**src/rtl/sha256_msg_sched.sv**
```systemverilog
// SHA-256 message schedule: loads 16 words into a circular buffer, then emits W0..W63 in place.
// Latency: W0 appears one cycle after the 16th accepted word; one word per cycle thereafter.
// Backpressure: out_ready low holds t and out_data; in_valid gaps stall the load without loss.
module sha256_msg_sched (
    input  logic        clk,
    input  logic        rst,
    input  logic        in_valid,
    output logic        in_ready,
    input  logic [31:0] in_data,
    output logic        out_valid,
    input  logic        out_ready,
    output logic [31:0] out_data,
    output logic [5:0]  out_index,
    output logic        out_last,
    output logic        busy
);

    typedef enum logic {LOAD, EMIT} state_t;

    state_t      state, state_nxt;
    logic [5:0]  cnt, cnt_nxt;
    logic [31:0] msg_buf [16];
    logic [31:0] sched_dat;
    logic        in_acc, out_acc;

    function automatic logic [31:0] sig0(input logic [31:0] x);
        return {x[6:0], x[31:7]} ^ {x[17:0], x[31:18]} ^ {3'b000, x[31:3]};
    endfunction

    function automatic logic [31:0] sig1(input logic [31:0] x);
        return {x[16:0], x[31:17]} ^ {x[18:0], x[31:19]} ^ {10'b0, x[31:10]};
    endfunction

    // 4-bit index arithmetic wraps the circular buffer for free.
    always_comb begin
        sched_dat = sig1(msg_buf[cnt[3:0] - 4'd2]) + msg_buf[cnt[3:0] - 4'd7]
                  + sig0(msg_buf[cnt[3:0] - 4'd15]) + msg_buf[cnt[3:0]];
    end

    assign in_ready  = (state == LOAD) && !rst;
    assign out_valid = (state == EMIT) && !rst;
    assign out_index = (state == EMIT) ? cnt : 6'd0;
    assign out_last  = out_valid && (cnt == 6'd63);
    assign out_data  = (cnt[5:4] == 2'b00) ? msg_buf[cnt[3:0]] : sched_dat;
    assign busy      = !rst && ((state == EMIT) || (cnt != 6'd0));
    assign in_acc    = in_valid && in_ready;
    assign out_acc   = out_valid && out_ready;

    always_comb begin
        state_nxt = state;
        cnt_nxt   = cnt;
        case (state)
            LOAD: begin
                if (in_acc) begin
                    if (cnt == 6'd15) begin
                        state_nxt = EMIT;
                        cnt_nxt   = 6'd0;
                    end else begin
                        cnt_nxt = cnt + 6'd1;
                    end
                end
            end
            EMIT: begin
                if (out_acc) begin
                    if (cnt == 6'd63) begin
                        state_nxt = LOAD;
                        cnt_nxt   = 6'd0;
                    end else begin
                        cnt_nxt = cnt + 6'd1;
                    end
                end
            end
            default: begin
                state_nxt = LOAD;
                cnt_nxt   = 6'd0;
            end
        endcase
    end

    always_ff @(posedge clk) begin
        if (rst) begin
            state <= LOAD;
            cnt   <= 6'd0;
        end else begin
            state <= state_nxt;
            cnt   <= cnt_nxt;
        end
    end

    // Buffer is not reset; W[t] overwrites W[t-16], which is no longer needed.
    always_ff @(posedge clk) begin
        if (in_acc) begin
            msg_buf[cnt[3:0]] <= in_data;
        end else if (out_acc && (cnt[5:4] != 2'b00)) begin
            msg_buf[cnt[3:0]] <= sched_dat;
        end
    end

endmodule

```
**config.mk**
```make
export PLATFORM = asap7
export DESIGN_NAME = sha256_msg_sched
export DESIGN_NICKNAME = d
export VERILOG_FILES = /design/src/rtl/sha256_msg_sched.sv
export SDC_FILE = /design/constraint.sdc
export NUM_CORES = 1
export LEC_CHECK = 0
export BUFFER_PORTS_ARGS = -buffer_cell BUFx2_ASAP7_75t_R
export CORE_MARGIN = 2
export CORE_UTILIZATION = 47
export CORNER = BC
export CTS_CLUSTER_DIAMETER = 10
export DETAILED_ROUTE_END_ITERATION = 7
export GPL_ROUTABILITY_DRIVEN = 0
export PLACE_DENSITY = 0.65
export SYNTH_ARGS = -nofsm -noshare
export SYNTH_HDL_FRONTEND = slang
export SYNTH_SLANG_ARGS = --single-unit
```
**constraint.sdc**
```tcl
# times in ps, capacitances in fF
create_clock -name clk -period 973 [get_ports clk]
set_input_delay 145.95 -clock clk [delete_from_list [all_inputs] [get_ports clk]]
set_output_delay 145.95 -clock clk [all_outputs]
set_load 2 [all_outputs]
```
**asap7_excerpts/config.mk**
```make
# Some lines of asap7/config.mk
# A value set with ?= is a default, which the design's own settings replace.
export DONT_USE_CELLS          = *x1p*_ASAP7* *xp*_ASAP7*
export DONT_USE_CELLS          += SDF* ICG*
export IO_PLACER_H             ?= M4
export IO_PLACER_V             ?= M5
export MIN_ROUTING_LAYER       ?= M2
export MIN_CLK_ROUTING_LAYER   ?= M4
export MAX_ROUTING_LAYER       ?= M7
```
**asap7_excerpts/tech.lef**
```lef
# Some lines of asap7/lef/asap7_tech_1x_201209.lef
LAYER M2
  TYPE ROUTING ;
  DIRECTION HORIZONTAL ;
  WIDTH 0.018 ;
  PITCH 0.045 0.036 ;
END M2
LAYER M3
  TYPE ROUTING ;
  DIRECTION VERTICAL ;
  PITCH 0.036 ;
  WIDTH 0.018 ;
END M3
LAYER M4
  TYPE ROUTING ;
  DIRECTION HORIZONTAL ;
  PITCH 0.048 ;
  WIDTH 0.024 ;
END M4
LAYER M5
  TYPE ROUTING ;
  DIRECTION VERTICAL ;
  PITCH 0.048 ;
  WIDTH 0.024 ;
END M5
LAYER M6
  TYPE ROUTING ;
  DIRECTION HORIZONTAL ;
  PITCH 0.064 ;
  WIDTH 0.032 ;
END M6
LAYER M7
  TYPE ROUTING ;
  DIRECTION VERTICAL ;
  PITCH 0.064 ;
  WIDTH 0.032 ;
  TYPE ROUTING ;
  DIRECTION VERTICAL ;
END M7
# Some lines of asap7/lef/asap7sc7p5t_28_R_1x_220121a.lef
SITE asap7sc7p5t
  CLASS CORE ;
  SIZE 0.054 BY 0.270 ;
END asap7sc7p5t
```
**asap7_excerpts/setRC.tcl**
```tcl
# Some lines of asap7/setRC.tcl
# kohm/um and fF/um, for estimates until the routed wires are extracted.
set_layer_rc -layer M2 -resistance 4.62311E-02 -capacitance 1.84542E-01
set_layer_rc -layer M3 -resistance 3.63251E-02 -capacitance 1.53955E-01
set_layer_rc -layer M4 -resistance 2.03083E-02 -capacitance 1.89434E-01
set_layer_rc -layer M5 -resistance 1.93005E-02 -capacitance 1.71593E-01
set_layer_rc -layer M6 -resistance 1.18619E-02 -capacitance 1.76146E-01
set_layer_rc -layer M7 -resistance 1.25311E-02 -capacitance 1.47030E-01
set_wire_rc -signal -resistance 3.23151E-02 -capacitance 1.73323E-01
set_wire_rc -clock -resistance 5.13971E-02 -capacitance 1.44549E-01
```
**asap7_excerpts/cells.lib**
```liberty
/* Parts of the Liberty data used for synthesis and timing (excerpt, values as in the source). It
   holds, for a selection of cell families, the type with the most instances after synthesis of the
   first run. It also covers part of the worst setup path after layout of the first run. Some of
   that path's arcs have their delay table, in full. Further tables are examples, with their first
   few index points only. Units and nominal conditions, the same in each file, are given once. Other
   cells, attributes and tables are omitted. */
/* asap7/lib/NLDM/asap7sc7p5t_AO_RVT_FF_nldm_211120.lib.gz */
library (asap7sc7p5t_AO_RVT_FF_nldm_211120) {
  delay_model : table_lookup;
  capacitive_load_unit (1,ff);
  leakage_power_unit : "1pW";
  time_unit : "1ps";
  voltage_unit : "1V";
  nom_temperature : 0;
  nom_voltage : 0.77;
  operating_conditions (PVT_0P77V_0C) {
    process : 1;
    temperature : 0;
    voltage : 0.77;
  }
  cell (AO21x1_ASAP7_75t_R) {
    area : 0.08748;
    leakage_power () {
      value : 82.0151;
    }
    pin (Y) {
      direction : output;
      function : "(A1 * A2) + (B)";
      max_capacitance : 46.08;
    }
    pin (A1) {
      direction : input;
      capacitance : 0.620008;
    }
    pin (A2) {
      direction : input;
      capacitance : 0.634173;
    }
    pin (B) {
      direction : input;
      capacitance : 0.634463;
    }
  }
}
/* asap7/lib/NLDM/asap7sc7p5t_INVBUF_RVT_FF_nldm_220122.lib.gz */
library (asap7sc7p5t_INVBUF_RVT_FF_nldm_211120) {
  lu_table_template (delay_template_7x7_x1) {
    variable_1 : input_net_transition;
    variable_2 : total_output_net_capacitance;
  }
  cell (BUFx6f_ASAP7_75t_R) {
    area : 0.1458;
    pin (Y) {
      direction : output;
      function : "A";
      max_capacitance : 184.32;
      timing () {
        related_pin : "A";
        timing_sense : positive_unate;
        timing_type : combinational;
        cell_fall (delay_template_7x7_x1) {
          index_1 ("5, 10, 20, 40, 80, 160, 320");
          index_2 ("2.88, 5.76, 11.52, 23.04, 46.08, 92.16, 184.32");
          values ( \
            "11.6621, 13.293, 16.0337, 20.8956, 30.1405, 48.369, 84.7359", \
            "13.3651, 14.9841, 17.745, 22.5971, 31.841, 50.0699, 86.4332", \
            "16.4406, 18.0847, 20.795, 25.6444, 34.9128, 53.1437, 89.5148", \
            "20.8547, 22.59, 25.426, 30.38, 39.6808, 57.9089, 94.2168", \
            "27.0463, 28.9333, 31.9833, 37.1106, 46.4456, 64.7215, 101.006", \
            "35.7222, 37.8226, 41.1084, 46.4533, 55.8543, 74.0139, 110.301", \
            "48.2373, 50.5824, 54.2681, 60.1279, 69.7688, 87.9994, 124.265" \
          );
        }
      }
    }
    pin (A) {
      direction : input;
      capacitance : 1.33316;
    }
  }
}
/* asap7/lib/NLDM/asap7sc7p5t_OA_RVT_FF_nldm_211120.lib.gz */
library (asap7sc7p5t_OA_RVT_FF_nldm_211120) {
  cell (OA211x2_ASAP7_75t_R) {
    area : 0.11664;
    leakage_power () {
      value : 109.87;
    }
    pin (Y) {
      direction : output;
      function : "(A1 * B * C) + (A2 * B * C)";
      max_capacitance : 92.16;
    }
    pin (A1) {
      direction : input;
      capacitance : 0.541166;
    }
    pin (A2) {
      direction : input;
      capacitance : 0.570419;
    }
    pin (B) {
      direction : input;
      capacitance : 0.437017;
    }
    pin (C) {
      direction : input;
      capacitance : 0.447261;
    }
  }
}
/* asap7/lib/NLDM/asap7sc7p5t_SIMPLE_RVT_FF_nldm_211120.lib.gz */
library (asap7sc7p5t_SIMPLE_RVT_FF_nldm_250407) {
  lu_table_template (delay_template_7x7) {
    variable_1 : input_net_transition;
    variable_2 : total_output_net_capacitance;
  }
  cell (AND2x2_ASAP7_75t_R) {
    area : 0.08748;
    cell_leakage_power : 91.3895;
    leakage_power () {
      value : 91.3895;
    }
    pin (Y) {
      direction : output;
      function : "(A * B)";
      max_capacitance : 92.16;
    }
    pin (A) {
      direction : input;
      capacitance : 0.565527;
    }
    pin (B) {
      direction : input;
      capacitance : 0.577011;
    }
  }
  cell (NAND2x1_ASAP7_75t_R) {
    area : 0.08748;
    cell_leakage_power : 73.0228;
    leakage_power () {
      value : 73.0228;
    }
    pin (Y) {
      direction : output;
      function : "(!A) + (!B)";
      max_capacitance : 46.08;
    }
    pin (A) {
      direction : input;
      capacitance : 1.07898;
    }
    pin (B) {
      direction : input;
      capacitance : 1.08055;
    }
  }
  cell (OR4x2_ASAP7_75t_R) {
    area : 0.11664;
    pin (Y) {
      direction : output;
      function : "(A) + (B) + (C) + (D)";
      max_capacitance : 92.16;
      timing () {
        related_pin : "A";
        timing_sense : positive_unate;
        timing_type : combinational;
        cell_fall (delay_template_7x7) {
          index_1 ("5, 10, 20, 40, 80, 160, 320");
          index_2 ("1.44, 2.88, 5.76, 11.52, 23.04, 46.08, 92.16");
          values ( \
            "27.9119, 31.1941, 36.4404, 45.0127, 59.8455, 87.334, 141.021", \
            "28.9466, 32.2239, 37.4677, 46.0599, 60.8753, 88.3536, 142.063", \
            "31.5545, 34.8224, 40.0703, 48.6542, 63.4762, 90.974, 144.673", \
            "37.1811, 40.4556, 45.665, 54.2559, 69.1126, 96.5948, 150.291", \
            "45.9979, 49.3401, 54.6352, 63.3856, 78.4362, 106.023, 159.702", \
            "59.3138, 62.7514, 68.1628, 76.8966, 91.9542, 119.732, 173.719", \
            "79.8434, 83.5457, 89.3752, 98.5096, 113.679, 141.357, 195.274" \
          );
        }
      }
    }
    pin (A) {
      direction : input;
      capacitance : 0.656953;
    }
    pin (B) {
      direction : input;
      capacitance : 0.61397;
    }
    pin (C) {
      direction : input;
      capacitance : 0.611683;
    }
    pin (D) {
      direction : input;
      capacitance : 0.629715;
    }
  }
  cell (XNOR2x2_ASAP7_75t_R) {
    area : 0.16038;
    pin (Y) {
      direction : output;
      function : "(A * B) + (!A * !B)";
      max_capacitance : 92.16;
      timing () {
        related_pin : "A";
        timing_sense : non_unate;
        timing_type : combinational;
        cell_rise (delay_template_7x7) {
          index_1 ("5, 10, 20, 40, 80, 160, 320");
          index_2 ("1.44, 2.88, 5.76, 11.52, 23.04, 46.08, 92.16");
          values ( \
            "20.7353, 23.0027, 27.0735, 34.8093, 50.057, 80.4482, 141.163", \
            "21.8907, 24.1635, 28.2302, 35.9698, 51.2082, 81.6053, 142.325", \
            "23.9129, 26.1828, 30.26, 37.9975, 53.2424, 83.6396, 144.36", \
            "26.8231, 29.0927, 33.1683, 40.911, 56.1569, 86.5518, 147.274", \
            "31.0096, 33.2846, 37.3655, 45.1078, 60.3724, 90.7595, 151.457", \
            "37.1066, 39.3993, 43.4907, 51.2607, 66.5124, 96.9251, 157.647", \
            "45.9423, 48.2674, 52.3752, 60.1464, 75.4276, 105.762, 166.506" \
          );
        }
      }
    }
    pin (A) {
      direction : input;
      capacitance : 1.08224;
    }
    pin (B) {
      direction : input;
      capacitance : 1.01434;
    }
  }
}
/* asap7/lib/NLDM/asap7sc7p5t_SEQ_RVT_FF_nldm_220123.lib */
library (asap7sc7p5t_SEQ_RVT_FF_nldm_220123) {
  power_lut_template (passive_power_template_7x1) {
    variable_1 : input_transition_time;
  }
  cell (DFFHQNx1_ASAP7_75t_R) {
    area : 0.2916;
    leakage_power () {
      value : 150.698;
    }
    pin (QN) {
      direction : output;
      function : "IQN";
      max_capacitance : 46.08;
    }
    pin (CLK) {
      direction : input;
      capacitance : 0.52201;
      internal_power () {
        when : "(!D * !QN)";
        fall_power (passive_power_template_7x1) {
          index_1 ("5, 10");
          values ( \
            "0.729938, 0.724046" \
          );
        }
      }
    }
    pin (D) {
      direction : input;
      capacitance : 0.62135;
    }
    ff (IQN,IQNN) {
      clocked_on : "CLK";
      next_state : "!D";
    }
  }
}
```
### Cells and area after synthesis of the first run, for the excerpt's cell types

Instances and area
* AO21x1: count 723, area 63.248 sq um
* NAND2x1: count 571, area 49.951 sq um
* DFFHQNx1: count 523, area 152.507 sq um
* OA211x2: count 481, area 56.104 sq um
* AND2x2: count 462, area 40.416 sq um
* XNOR2x2: count 135, area 21.651 sq um
* BUFx6f: count 7, area 1.021 sq um
* OR4x2: count 1, area 0.117 sq um
* types not in the excerpt (42): count 2453, area 229.052 sq um
* all cells: count 5356, area 614.066 sq um

### Cell delays on the worst setup path of the routed design of the first run

Extracted parasitics: loads include the wires, and delays are computed at the effective capacitance, not at the whole load.

* path kind: flip-flop to output port
* clock arrival at the launching flip-flop: 75.4 ps

Arcs
* DFFHQNx3: pins CLK -> QN, transitions rise -> fall, wire delay to the input 0.0 ps, input transition 14.1 ps, load capacitance 4.88 fF, arc delay 55.3 ps
* BUFx3: pins A -> Y, transitions fall -> fall, wire delay to the input 0.3 ps, input transition 26.7 ps, load capacitance 9.53 fF, arc delay 24.4 ps
* BUFx6f: pins A -> Y, transitions fall -> fall, wire delay to the input 3.0 ps, input transition 23.3 ps, load capacitance 73.39 fF, arc delay 26.1 ps
* AND2x2: pins A -> Y, transitions fall -> fall, wire delay to the input 61.7 ps, input transition 199.6 ps, load capacitance 0.69 fF, arc delay 45.8 ps
* AO21x1: pins B -> Y, transitions fall -> fall, wire delay to the input 0.0 ps, input transition 10.8 ps, load capacitance 2.21 fF, arc delay 20.3 ps
* NOR2x1: pins B -> Y, transitions fall -> rise, wire delay to the input 0.3 ps, input transition 15.1 ps, load capacitance 0.64 fF, arc delay 8.0 ps
* OR3x1: pins B -> Y, transitions rise -> rise, wire delay to the input 0.0 ps, input transition 11.2 ps, load capacitance 0.71 fF, arc delay 12.2 ps
* OA21x2: pins B -> Y, transitions rise -> rise, wire delay to the input 0.1 ps, input transition 7.7 ps, load capacitance 3.90 fF, arc delay 20.2 ps
* AND2x2: pins B -> Y, transitions rise -> rise, wire delay to the input 1.6 ps, input transition 18.3 ps, load capacitance 0.72 fF, arc delay 17.0 ps
* AO21x1: pins B -> Y, transitions rise -> rise, wire delay to the input 0.1 ps, input transition 6.8 ps, load capacitance 3.70 fF, arc delay 18.9 ps
* XNOR2x2: pins A -> Y, transitions rise -> rise, wire delay to the input 0.4 ps, input transition 26.1 ps, load capacitance 1.10 fF, arc delay 24.2 ps
* XNOR2x2: pins B -> Y, transitions rise -> fall, wire delay to the input 0.1 ps, input transition 8.5 ps, load capacitance 2.09 fF, arc delay 26.5 ps
* FAx1: pins A -> SN, transitions fall -> fall, wire delay to the input 0.1 ps, input transition 10.7 ps, load capacitance 2.37 fF, arc delay 48.6 ps
* FAx1: pins A -> SN, transitions fall -> rise, wire delay to the input 0.3 ps, input transition 50.7 ps, load capacitance 5.00 fF, arc delay 85.1 ps
* OA211x2: pins A1 -> Y, transitions rise -> rise, wire delay to the input 0.4 ps, input transition 106.2 ps, load capacitance 2.10 fF, arc delay 37.7 ps
* AOI211x1: pins C -> Y, transitions rise -> fall, wire delay to the input 0.2 ps, input transition 14.2 ps, load capacitance 2.63 fF, arc delay 13.3 ps
* NAND3x1: pins B -> Y, transitions fall -> rise, wire delay to the input 0.2 ps, input transition 46.0 ps, load capacitance 3.56 fF, arc delay 29.9 ps
* AOI211x1: pins A2 -> Y, transitions rise -> fall, wire delay to the input 0.2 ps, input transition 34.9 ps, load capacitance 0.85 fF, arc delay 19.9 ps
* OR4x1: pins B -> Y, transitions fall -> fall, wire delay to the input 0.1 ps, input transition 22.7 ps, load capacitance 2.46 fF, arc delay 33.3 ps
* AND2x2: pins B -> Y, transitions fall -> fall, wire delay to the input 0.7 ps, input transition 19.7 ps, load capacitance 1.43 fF, arc delay 18.6 ps
* OA211x2: pins C -> Y, transitions fall -> fall, wire delay to the input 0.2 ps, input transition 7.4 ps, load capacitance 0.76 fF, arc delay 26.5 ps
* OR4x2: pins A -> Y, transitions fall -> fall, wire delay to the input 0.1 ps, input transition 9.4 ps, load capacitance 2.51 fF, arc delay 31.0 ps
* AO21x1: pins A2 -> Y, transitions fall -> fall, wire delay to the input 0.6 ps, input transition 15.3 ps, load capacitance 1.29 fF, arc delay 17.9 ps
* BUFx2: pins A -> Y, transitions fall -> fall, wire delay to the input 0.2 ps, input transition 11.6 ps, load capacitance 2.20 fF, arc delay 16.6 ps

* arrival: 823.7 ps
* data required time: 827.0 ps
* path slack: 3.3 ps

==> out/qor.txt, run 1 <==
Status: finished, final reports clean
Min-delay worst type: flip-flop to flip-flop
Worst EP required: 827 ps
Root Buffer: BUFx8
Hold Violations, Final: 0
RSZ-0062 raised after global routing: false
DRT Wirelength: 21,500 um
Period minus WS final: 970 ps
P_leak: 475 nW
# nets final: 5,257
Slew @ Worst Pin: 268 ps
M4 wire length: 3980 um
Startpoint types: flip-flop
Syn_area_per_cell: 0.115 sq um
Std-Cell Rows: 133
Clk pwr share: 12.3%
GR Overflow Total: 0
Net switching power: 0.00286 W
Ratio of cells with drive above 1 in the final layout: 40.4%
Max Cap Viol: 0
Initial Utilization: 47.4%
TritonRoute pass-1 iters: 5
Netlist cell types: 50
Width of the die: 40.1 um
Final Max Slew Viols: 0
Area Overhead vs Synth: 2.38%
Ports: 78
Synth Warn #: 1
CTS Sinks: 523
Reg2Reg Depth: 22
Number of global-route vias before repair: 41,925
Detail Placement HPWL: 14,000 um
First-pass GRT wire length: 29,200 um
Cts hold-fix bufs: 0
Pwr/cell area: 10,200 nW/um^2
DRC: 0
M3 routed WL: 10,000 um
Via-to-Cell Ratio: 9.46
Final period util: 99.7%
Reg2reg end: msg_buf[4][30]
Comb pwr share: 72.7%
M2 Wirelength: 6930 um
Post-synth top flop: DFFHQNx1
Reg-to-reg slack, setup: 164 ps
Crit Path Class: flip-flop to primary output
Sw frac: 44.7%
Power Total: 0.00640 W
Clock skew: 9.58 ps
Final setup TNS: 0 ps
Max IR drop VDD: 10.4 mV
Tot GR Track Use: 15.2%
FFs w/ async S/R, synth: 0%
CP Data Arrival Time: 824 ps
Critical Path Sink: out_data[31]
Skew-Pair Late Insertion Delay: 80 ps
Antenna-violating nets left: 0
Crit Path Max Fanout: 79
Syn Nets: 5,454
Post-synthesis cell area: 614 sq um
Sequential Power Share: 15.0%
Antenna Diode Count: 0
Total number of vias: 52,245
Hold slack: 38.9 ps
Largest net degree at the start of global routing: 98
Fmax: 1030 MHz
#FFs+latches synth: 523
PortBufs: 77
Reg2reg start: cnt[1]
Slew HR: 16.3%
Cells after Synth: 5,356
Routed length per placed instance: 3.90 um
Final Setup Violations: 0
Clk slew on worst S/H paths: 14 ps
CTS Buf Count: 37
Max Buffers Root-to-Sink: 3
Pint: 0.00354 W
Total core area: 1300 sq um
Setup crit end kind: primary output
CTS tree: built
Die Y: 40.1 um
H-tree levels: 2
Die area: 1610 sq um
Launch point of the worst path: cnt[1]
Post-synthesis sequential area ratio: 24.8%
DR iter-0 viols: 1,644
repair_timing:
action / CTS / global route
endpoints found under the hold margin: 0 / 0
gates resized for setup: 8 / 1
setup buffers: 21 / 21
pin swaps: 13 / 15
setup endpoints to repair: 2 / 3
gates cloned: 1 / 0
final cells by class:
cell class	instances	area [sq um]
clock inverter	19	4.21
multi-input combinational	3999	410
inverter	348	15.4
clock buffer	49	13.6
timing repair buffer	250	23.0
tap	333	9.71
fill	6742	667
sequential	523	153
cells in the final DEF, fill, tap and decap left out, drive strengths merged, types with 3 or more instances in the layout:
cell type  count
OR3          262
NOR3          14
AO221          5
OR4           20
OA21         410
AOI21        144
DFFHQN       523
OAI21         19
BUF          299
MAJ           20
FA            62
AND3         114
INV          358
OA31           9
AND2         463
OAI22          4
OA221          3
OR2           89
AOI211        10
CKINVDC        9
AND4          12
AO21         725
XOR2          53
XNOR2        140
OA22           8
AO211          3
NOR2         267
OA222         76
OA211        481
NAND2        572
worst max-delay path, cell delays in order, from the launching register on:
cell	delay, ps
DFFHQNx3	55
BUFx3	24
BUFx6f	26
AND2x2	46
AO21x1	20
NOR2x1	8
OR3x1	12
OA21x2	20
AND2x2	17
AO21x1	19
XNOR2x2	24
XNOR2x2	27
FAx1	49
FAx1	85
OA211x2	38
AOI211x1	13
NAND3x1	30
AOI211x1	20
OR4x1	33
AND2x2	19
OA211x2	26
OR4x2	31
AO21x1	18
BUFx2	17
stage by stage:
step / util [%] / setup slack (ps) / area, sq um / std cells
4_1_cts: 48.4 / 0.211 / 627 / 5500
6_report: 48.5 / 3.31 / 629 / 5521
5_1_grt: 48.5 / 0.330 / 629 / 5521
3_5_place_dp: 46.8 / 47.0 / 607 / 5410
2_1_floorplan: - / 130 / 614 / 5356
3_3_place_gp: 46.8 / 49.9 / 606 / 5409
registers in the layout, summed over array words and instances (netlist names), named ones only:
register / count
state: 1
msg_buf: 512
cnt: 6
how the worst min path moves through the flow:
stage | start | end | slack [ps] | cells past startpoint
after detailed placement | msg_buf[7][30] | msg_buf[7][30] | 38 | 1
after floorplan | msg_buf[3][30] | msg_buf[3][30] | 37 | 1
final | msg_buf[7][30] | msg_buf[7][30] | 39 | 1
after global placement | msg_buf[3][22] | msg_buf[3][22] | 38 | 1
after CTS | msg_buf[7][30] | msg_buf[7][30] | 39 | 1
after global routing | msg_buf[11][22] | msg_buf[11][22] | 40 | 1
cells by family after synthesis:
| kind of cell | Yosys count | share of synthesized area, % |
|---|---|---|
| AOI/OAI and AO/OA | 1906 | 33.0 |
| and+or+nand+nor | 1818 | 26.2 |
| buffers and inverters | 835 | 8.44 |
| DFF | 523 | 24.8 |
| xor gates and xnor gates | 192 | 5.02 |
| adders and majority gates | 82 | 2.49 |
metal layers:
| metal | share of wire (%) | vias to the layer above | track usage, % |
|---|---|---|---|
| M7 | 0 | - | 0 |
| M6 | 0.12 | 0 | 0 |
| M5 | 2.5 | 20 | 2.29 |
| M4 | 18 | 480 | 6.99 |
| M3 | 47 | 5103 | 30.2 |
| M2 | 32 | 28735 | 34.4 |
| M1 | - | 17907 | - |
power groups by stage:
stage | Combinational [W] | Clock [W] | Sequential [W]
after detailed placement | 0.00445 | 0 | 0.000986
after global routing | 0.00475 | 0.000807 | 0.000960
after global placement | 0.00444 | 0 | 0.000987
final | 0.00466 | 0.000788 | 0.000959
after floorplan | 0.00394 | 0 | 0.000975
after CTS | 0.00450 | 0.000782 | 0.000960
Yosys cell counts, types with 2 or more instances:
library cell  instances  area [sq um]
INVx2                 3         0.175
FAx1                 62          12.7
INVx1               345          15.1
XNOR2x1               4         0.700
OR5x1                 2         0.233
OA221x2               3         0.700
AO221x1               5         0.729
OR4x1                19          1.94
AOI211x1             10          1.75
AO211x2               3         0.700
OA21x2              410          41.8
MAJx2                20          2.62
OA33x2                2         0.292
BUFx4f                2         0.233
AO21x1              723          63.2
AND3x1              114          9.97
AOI221x1              2         0.408
BUFx6f                7          1.02
NOR3x1               14          2.25
XNOR2x2             135          21.7
OA31x2                9          1.97
OA211x2             481          56.1
DFFHQNx1            523           153
AND2x2              462          40.4
AND5x1                2         0.233
BUFx3                18          1.57
NAND2x1             571          50.0
OR2x2                89          7.79
OA222x2              76          13.3
AO32x1                2         0.233
OA22x2                8          1.17
XOR2x2               53          8.50
AND4x1               10          1.02
OR3x1               262          22.9
OAI22x1               4         0.583
AND4x2                2         0.233
NOR2x1              266          23.3
AO21x2                2         0.204
OAI21x1              19          2.22
AOI21x1             144          16.8
BUFx2               459          33.5
Note: power is estimated with default switching activity, not from simulation.
==> run 2: changes to the inputs <==
--- a/config.mk
+++ b/config.mk
@@ -9,10 +9,12 @@
 export CORE_MARGIN = 2
 export CORE_UTILIZATION = 47
 export CORNER = BC
+export CTS_BUF_LIST = BUFx4_ASAP7_75t_R BUFx8_ASAP7_75t_R BUFx16f_ASAP7_75t_R
 export CTS_CLUSTER_DIAMETER = 10
 export DETAILED_ROUTE_END_ITERATION = 7
 export GPL_ROUTABILITY_DRIVEN = 0
 export PLACE_DENSITY = 0.65
+export SETUP_SLACK_MARGIN = 10.0
 export SYNTH_ARGS = -nofsm -noshare
 export SYNTH_HDL_FRONTEND = slang
 export SYNTH_SLANG_ARGS = --single-unit
==> run 2 against run 1 <==
Net effect: total power is 0.53% higher; combinational power is 1% higher; via count hardly changed; global-route usage hardly changed; utilization is 0.082 points higher; register-to-register slack better by 13 ps; routed wire length hardly changed; sequential share of layout area hardly changed; worst setup slack better by 9.7 ps; critical path type unchanged; largest power group unchanged.
==> out/qor.txt, run 2 (same netlist as run 1, synthesis figures left out) <==
Status: finished, final reports clean
Crit-path cells: BUFx3 > BUFx6f > AND2x2 > AO21x1 > NOR2x1 > OR3x1 > OA21x2 > AND2x2 > AO21x1 > XNOR2x2 > FAx1 > FAx1 > INVx1 > FAx1 > MAJx2 > OAI21x1 > NAND3x1 > AOI211x1 > OR4x1 > AND2x2 > OA211x2 > OR4x2 > AO21x1 > BUFx2
Worst EP required: 827 ps
DR iter-0 viols: 1,575
Total core area: 1300 sq um
Clock skew: 9.85 ps
Root Buffer: BUFx8
DRC: 0
Routed length per placed instance: 3.89 um
Clk pwr share: 12.0%
Crit Path Class: flip-flop to primary output
Ports: 78
Width of the die: 40.1 um
Net switching power: 0.00286 W
PortBufs: 77
Max Cap Viol: 0
Sequential Power Share: 14.9%
Initial Utilization: 47.4%
Sw frac: 44.5%
Final setup TNS: 0 ps
Ratio of cells with drive above 1 in the final layout: 40.6%
Pwr/cell area: 10,200 nW/um^2
DRT Wirelength: 21,500 um
CTS Buf Count: 37
Detail Placement HPWL: 14,000 um
Pint: 0.00358 W
Largest register FFs: 512
Die Y: 40.1 um
# nets final: 5,272
Final Setup Violations: 0
CP max stage cell: FAx1
Most frequent cells in the layout: AO21x1 (723), NAND2x1 (570), DFFHQNx1 (517)
FILL cells: 6,752
H-tree levels: 2
Max Buffers Root-to-Sink: 3
Fmax: 1040 MHz
Startpoint types: flip-flop
Period minus WS final: 960 ps
Final period util: 98.7%
Crit Path Max Fanout: 79
Setup crit end kind: primary output
Commonest non-fill, non-tap cell in the layout: AO21x1
TritonRoute pass-1 iters: 5
Area Overhead vs Synth: 2.55%
Reg2Reg Depth: 24
Antenna-violating nets left: 0
CTS Sinks: 523
Max IR drop VDD: 10.4 mV
Layout Cells excl Fill: 5,536
Comb pwr share: 73.1%
GR Overflow Total: 0
Placed Cells incl. Taps: 5,410
Antenna Diode Count: 0
Slew @ Worst Pin: 271 ps
CP peak stage delay: 77 ps
Hold Violations, Final: 0
First-pass GRT wire length: 29,200 um
Slew HR: 15.3%
Hold Path Stages: 1
Number of global-route vias before repair: 41,965
Via-to-Cell Ratio: 9.43
RSZ-0062 raised after global routing: true
Die area: 1610 sq um
CP Data Arrival Time: 814 ps
CTS tree: built
Skew-Pair Late Insertion Delay: 80 ps
Tot GR Track Use: 15.2%
Min-delay worst type: flip-flop to flip-flop
Final Max Slew Viols: 0
Total number of vias: 52,220
Std-Cell Rows: 133
Clk slew on worst S/H paths: 14 ps
Largest net degree at the start of global routing: 98
P_leak: 476 nW
## run 2: cell count changes in the layout (fill, tap and decap cells not counted), moves of 3 or more
| cell | delta |
|---|---|
| BUFx4f | -3 |
| BUFx4 | +5 |
| BUFx2 | -4 |
| BUFx3 | +13 |
## run 2: worst max-delay path: cells and delay by family (launching register included)
family	cells	cell delay (ps)
compound gates	7	136
xor+xnor	1	32
fa+ha+maj	4	170
buf+inv	4	85
flops	1	56
simple gates	8	186
## run 2: final timing paths
path / start / to / slack (ps)
worst max-delay path: cnt[1] / out_data[31] / 13
worst min-delay path: msg_buf[7][30] / msg_buf[7][30] / 39
worst max register to register: cnt[1] / msg_buf[4][30] / 176
worst min register to register: msg_buf[7][30] / msg_buf[7][30] / 39
## run 2: power by group through the flow
| stage | registers (W) | logic, W | clock network (W) |
|---|---|---|---|
| CTS | 0.000959 | 0.00454 | 0.000769 |
| global route | 0.000960 | 0.00480 | 0.000794 |
| global placement | 0.000987 | 0.00444 | 0 |
| finish | 0.000959 | 0.00471 | 0.000773 |
| detailed placement | 0.000986 | 0.00445 | 0 |
| floorplan | 0.000975 | 0.00394 | 0 |
## run 2: per-layer routing
layer / global-route usage [%] / vias to the layer above / wire length [um]
M7: 0 / - / 0
M6: 0 / 2 / 11
M5: 2.27 / 20 / 511
M4: 6.95 / 403 / 3970
M3: 30.2 / 5080 / 10100
M2: 34.4 / 28777 / 6960
M1: - / 17938 / -
## run 2: metrics by stage
| step | util [%] | hold WS (ps) | total power, W | worst slack [ps] | cell area (sq um) |
|---|---|---|---|---|---|
| after floorplan | - | 37.1 | 0.00491 | 130 | 614 |
| after global placement | 46.8 | 38.4 | 0.00542 | 49.9 | 606 |
| after detailed placement | 46.8 | 38.5 | 0.00544 | 47.0 | 607 |
| after CTS | 48.5 | 38.7 | 0.00627 | 18.1 | 628 |
| after global routing | 48.6 | 39.6 | 0.00656 | 7.89 | 630 |
| final | 48.6 | 39.0 | 0.00644 | 13.0 | 630 |
## run 2: final cells by class
type | instances | area, sq um | share of cell area (%)
clock buffer | 47 | 13.2 | 2.09
clock inverter | 21 | 4.33 | 0.688
inverter | 348 | 15.4 | 2.44
multi-input combinational | 3999 | 410 | 65.1
sequential | 523 | 153 | 24.2
tap | 333 | 9.71 | 1.54
timing repair buffer | 265 | 24.5 | 3.88
## run 2: timing repair
action                                 4_1_cts  5_1_grt
endpoints found under the hold margin        0        0
gates cloned                                 1        0
pin swaps                                   18       19
gates resized for setup                      9        0
hold buffers                                 0        0
setup endpoints to repair                    5        5
setup buffers                               33       24
==> run 3: changes to the inputs <==
--- a/config.mk
+++ b/config.mk
@@ -13,8 +13,9 @@
 export CTS_CLUSTER_DIAMETER = 10
 export DETAILED_ROUTE_END_ITERATION = 7
 export GPL_ROUTABILITY_DRIVEN = 0
+export MAX_ROUTING_LAYER = M5
 export PLACE_DENSITY = 0.65
-export SETUP_SLACK_MARGIN = 10.0
+export SETUP_SLACK_MARGIN = 20.0
 export SYNTH_ARGS = -nofsm -noshare
 export SYNTH_HDL_FRONTEND = slang
 export SYNTH_SLANG_ARGS = --single-unit
==> run 3 against run 2 <==
Net effect: die area is the same; non-clock buffer count shrank 11; clock power decreased by 7.0%; global-route usage up 4.3 points.
==> out/qor.txt, run 3 (same netlist as run 1, synthesis figures left out) <==
Status: finished, final reports clean
CTS Buf Count: 36
Max IR drop VDD: 11.7 mV
Max Cap Viol: 0
Period minus WS final: 952 ps
Ratio of cells with drive above 1 in the final layout: 40.3%
Min-delay worst type: flip-flop to flip-flop
Routed length per placed instance: 3.85 um
Critical Path Sink: out_data[31]
First-pass GRT wire length: 28,900 um
GR Overflow Total: 0
Crit Path Max Fanout: 82
Initial Utilization: 47.4%
DR iter-0 viols: 1,568
Reg2reg end: msg_buf[2][30]
Setup crit end kind: primary output
Final Setup Violations: 0
Antenna Diode Count: 0
DRT Wirelength: 21,200 um
Number of global-route vias before repair: 41,924
PortBufs: 77
Ports: 78
Total core area: 1300 sq um
Worst EP required: 827 ps
Util after Layout: 48.4%
Hold Path Stages: 1
Largest net degree at the start of global routing: 95
Tot GR Track Use: 19.5%
# nets final: 5,260
Die area: 1610 sq um
Via-to-Cell Ratio: 9.43
Hold Violations, Final: 0
Skew-Pair Late Insertion Delay: 78 ps
Area Overhead vs Synth: 2.09%
Storage cell area: 153 sq um
RSZ-0062 raised after global routing: false
CTS tree: built
Final setup TNS: 0 ps
Slew @ Worst Pin: 277 ps
Die Y: 40.1 um
P_leak: 474 nW
Final period util: 97.8%
CTS Sinks: 523
Total number of vias: 52,036
Area of the multi-input gates: 410 sq um
Root Buffer: BUFx8
Detail Placement HPWL: 13,700 um
TritonRoute pass-1 iters: 5
H-tree levels: 2
Most frequent cells in the layout: AO21x1 (723), NAND2x1 (571), DFFHQNx1 (517)
Std-Cell Rows: 133
Fmax: 1050 MHz
Reg2Reg Depth: 19
Commonest non-fill, non-tap cell in the layout: AO21x1
Slew HR: 13.4%
Crit Path Class: flip-flop to primary output
Largest register FFs: 512
CP Data Arrival Time: 806 ps
Final Max Slew Viols: 0
Reg2reg start: cnt[1]
Width of the die: 40.1 um
Pwr/cell area: 10,100 nW/um^2
Clock skew: 8.44 ps
Antenna-violating nets left: 0
Max Buffers Root-to-Sink: 3
FILL cells: 6,793
Clk slew on worst S/H paths: 15 ps
Launch point of the worst path: cnt[0]
DRC: 0
Reg-to-reg slack, setup: 185 ps
Startpoint types: flip-flop
[run 3: cell types whose count changed in the layout (fill, tap and decap cells not counted), moves of 2 or more]
cell       change
BUFx3          -8
AND2x2         -2
CKINVDCx8      -2
BUFx6f         -6
AND2x4         +2
INVx3          +2
BUFx16f        -4
BUFx10         +3
[run 3: worst max-delay path, cell delays in order (launching register included)]
cell and delay, ps:
DFFHQNx3 58, BUFx8 31, OA211x2 77, OR3x1 25, OA21x2 16, AND2x2 16, AOI21x1 16, XOR2x2 29
XNOR2x2 27, FAx1 58, FAx1 81, XOR2x2 43, AND4x1 27, NAND2x1 9, OAI22x1 14, OR4x1 21
NAND2x1 9, OA211x2 28, OR4x2 34, AO21x1 19, BUFx2 17
[run 3: metrics by stage]
step / cells / setup WS, ps / instance area (sq um) / hold slack (ps) / total power [W]
3_3_place_gp: 5395 / 33.8 / 605 / 38.4 / 0.00541
5_1_grt: 5520 / 20.8 / 627 / 40.1 / 0.00648
6_report: 5520 / 21.3 / 627 / 39.2 / 0.00635
4_1_cts: 5494 / 24.3 / 624 / 39.2 / 0.00621
3_5_place_dp: 5396 / 31.3 / 605 / 38.9 / 0.00542
2_1_floorplan: 5356 / 130 / 614 / 37.1 / 0.00491
[run 3: cell type report]
| type | count | area share [%] |
|---|---|---|
| flip-flops and latches | 523 | 24.4 |
| repair buffers | 254 | 3.76 |
| well taps | 333 | 1.55 |
| inverters | 348 | 2.44 |
| clock inverters | 20 | 0.584 |
| clock buffers | 43 | 1.90 |
| multi-input cells | 3999 | 65.4 |
[run 3: worst min path at each step]
stage	to	slack [ps]	from
2_1_floorplan	msg_buf[3][30]	37	msg_buf[3][30]
6_report	msg_buf[11][30]	39	msg_buf[11][30]
3_3_place_gp	msg_buf[7][22]	38	msg_buf[7][22]
3_5_place_dp	msg_buf[11][30]	39	msg_buf[11][30]
4_1_cts	msg_buf[11][30]	39	msg_buf[11][30]
5_1_grt	msg_buf[3][22]	40	msg_buf[3][22]
[run 3: per-layer routing]
metal | up-vias | part of all wire, % | wire (um) | global-route usage [%]
M6 | 0 | 0 | 0 | -
M7 | - | 0 | 0 | -
M4 | 392 | 17 | 3680 | 6.10
M2 | 28903 | 33 | 6970 | 33.9
M3 | 4831 | 47 | 10100 | 30.5
M1 | 17910 | - | - | -
M5 | 0 | 2.4 | 513 | 2.26
[run 3: timing repair]
item                                    CTS  global route
pin swaps                                18            24
resized for setup                         6             8
cloned                                    1             0
endpoints found under the setup margin   12            12
hold buffers                              0             0
setup buffers                            34            26
[run 3: where the power goes]
part	total, W	switching (W)	internal, W
Combinational	0.00467	0.00241	0.00227
Clock	0.000719	0.000358	0.000362
Sequential	0.000958	0.0000627	0.000896
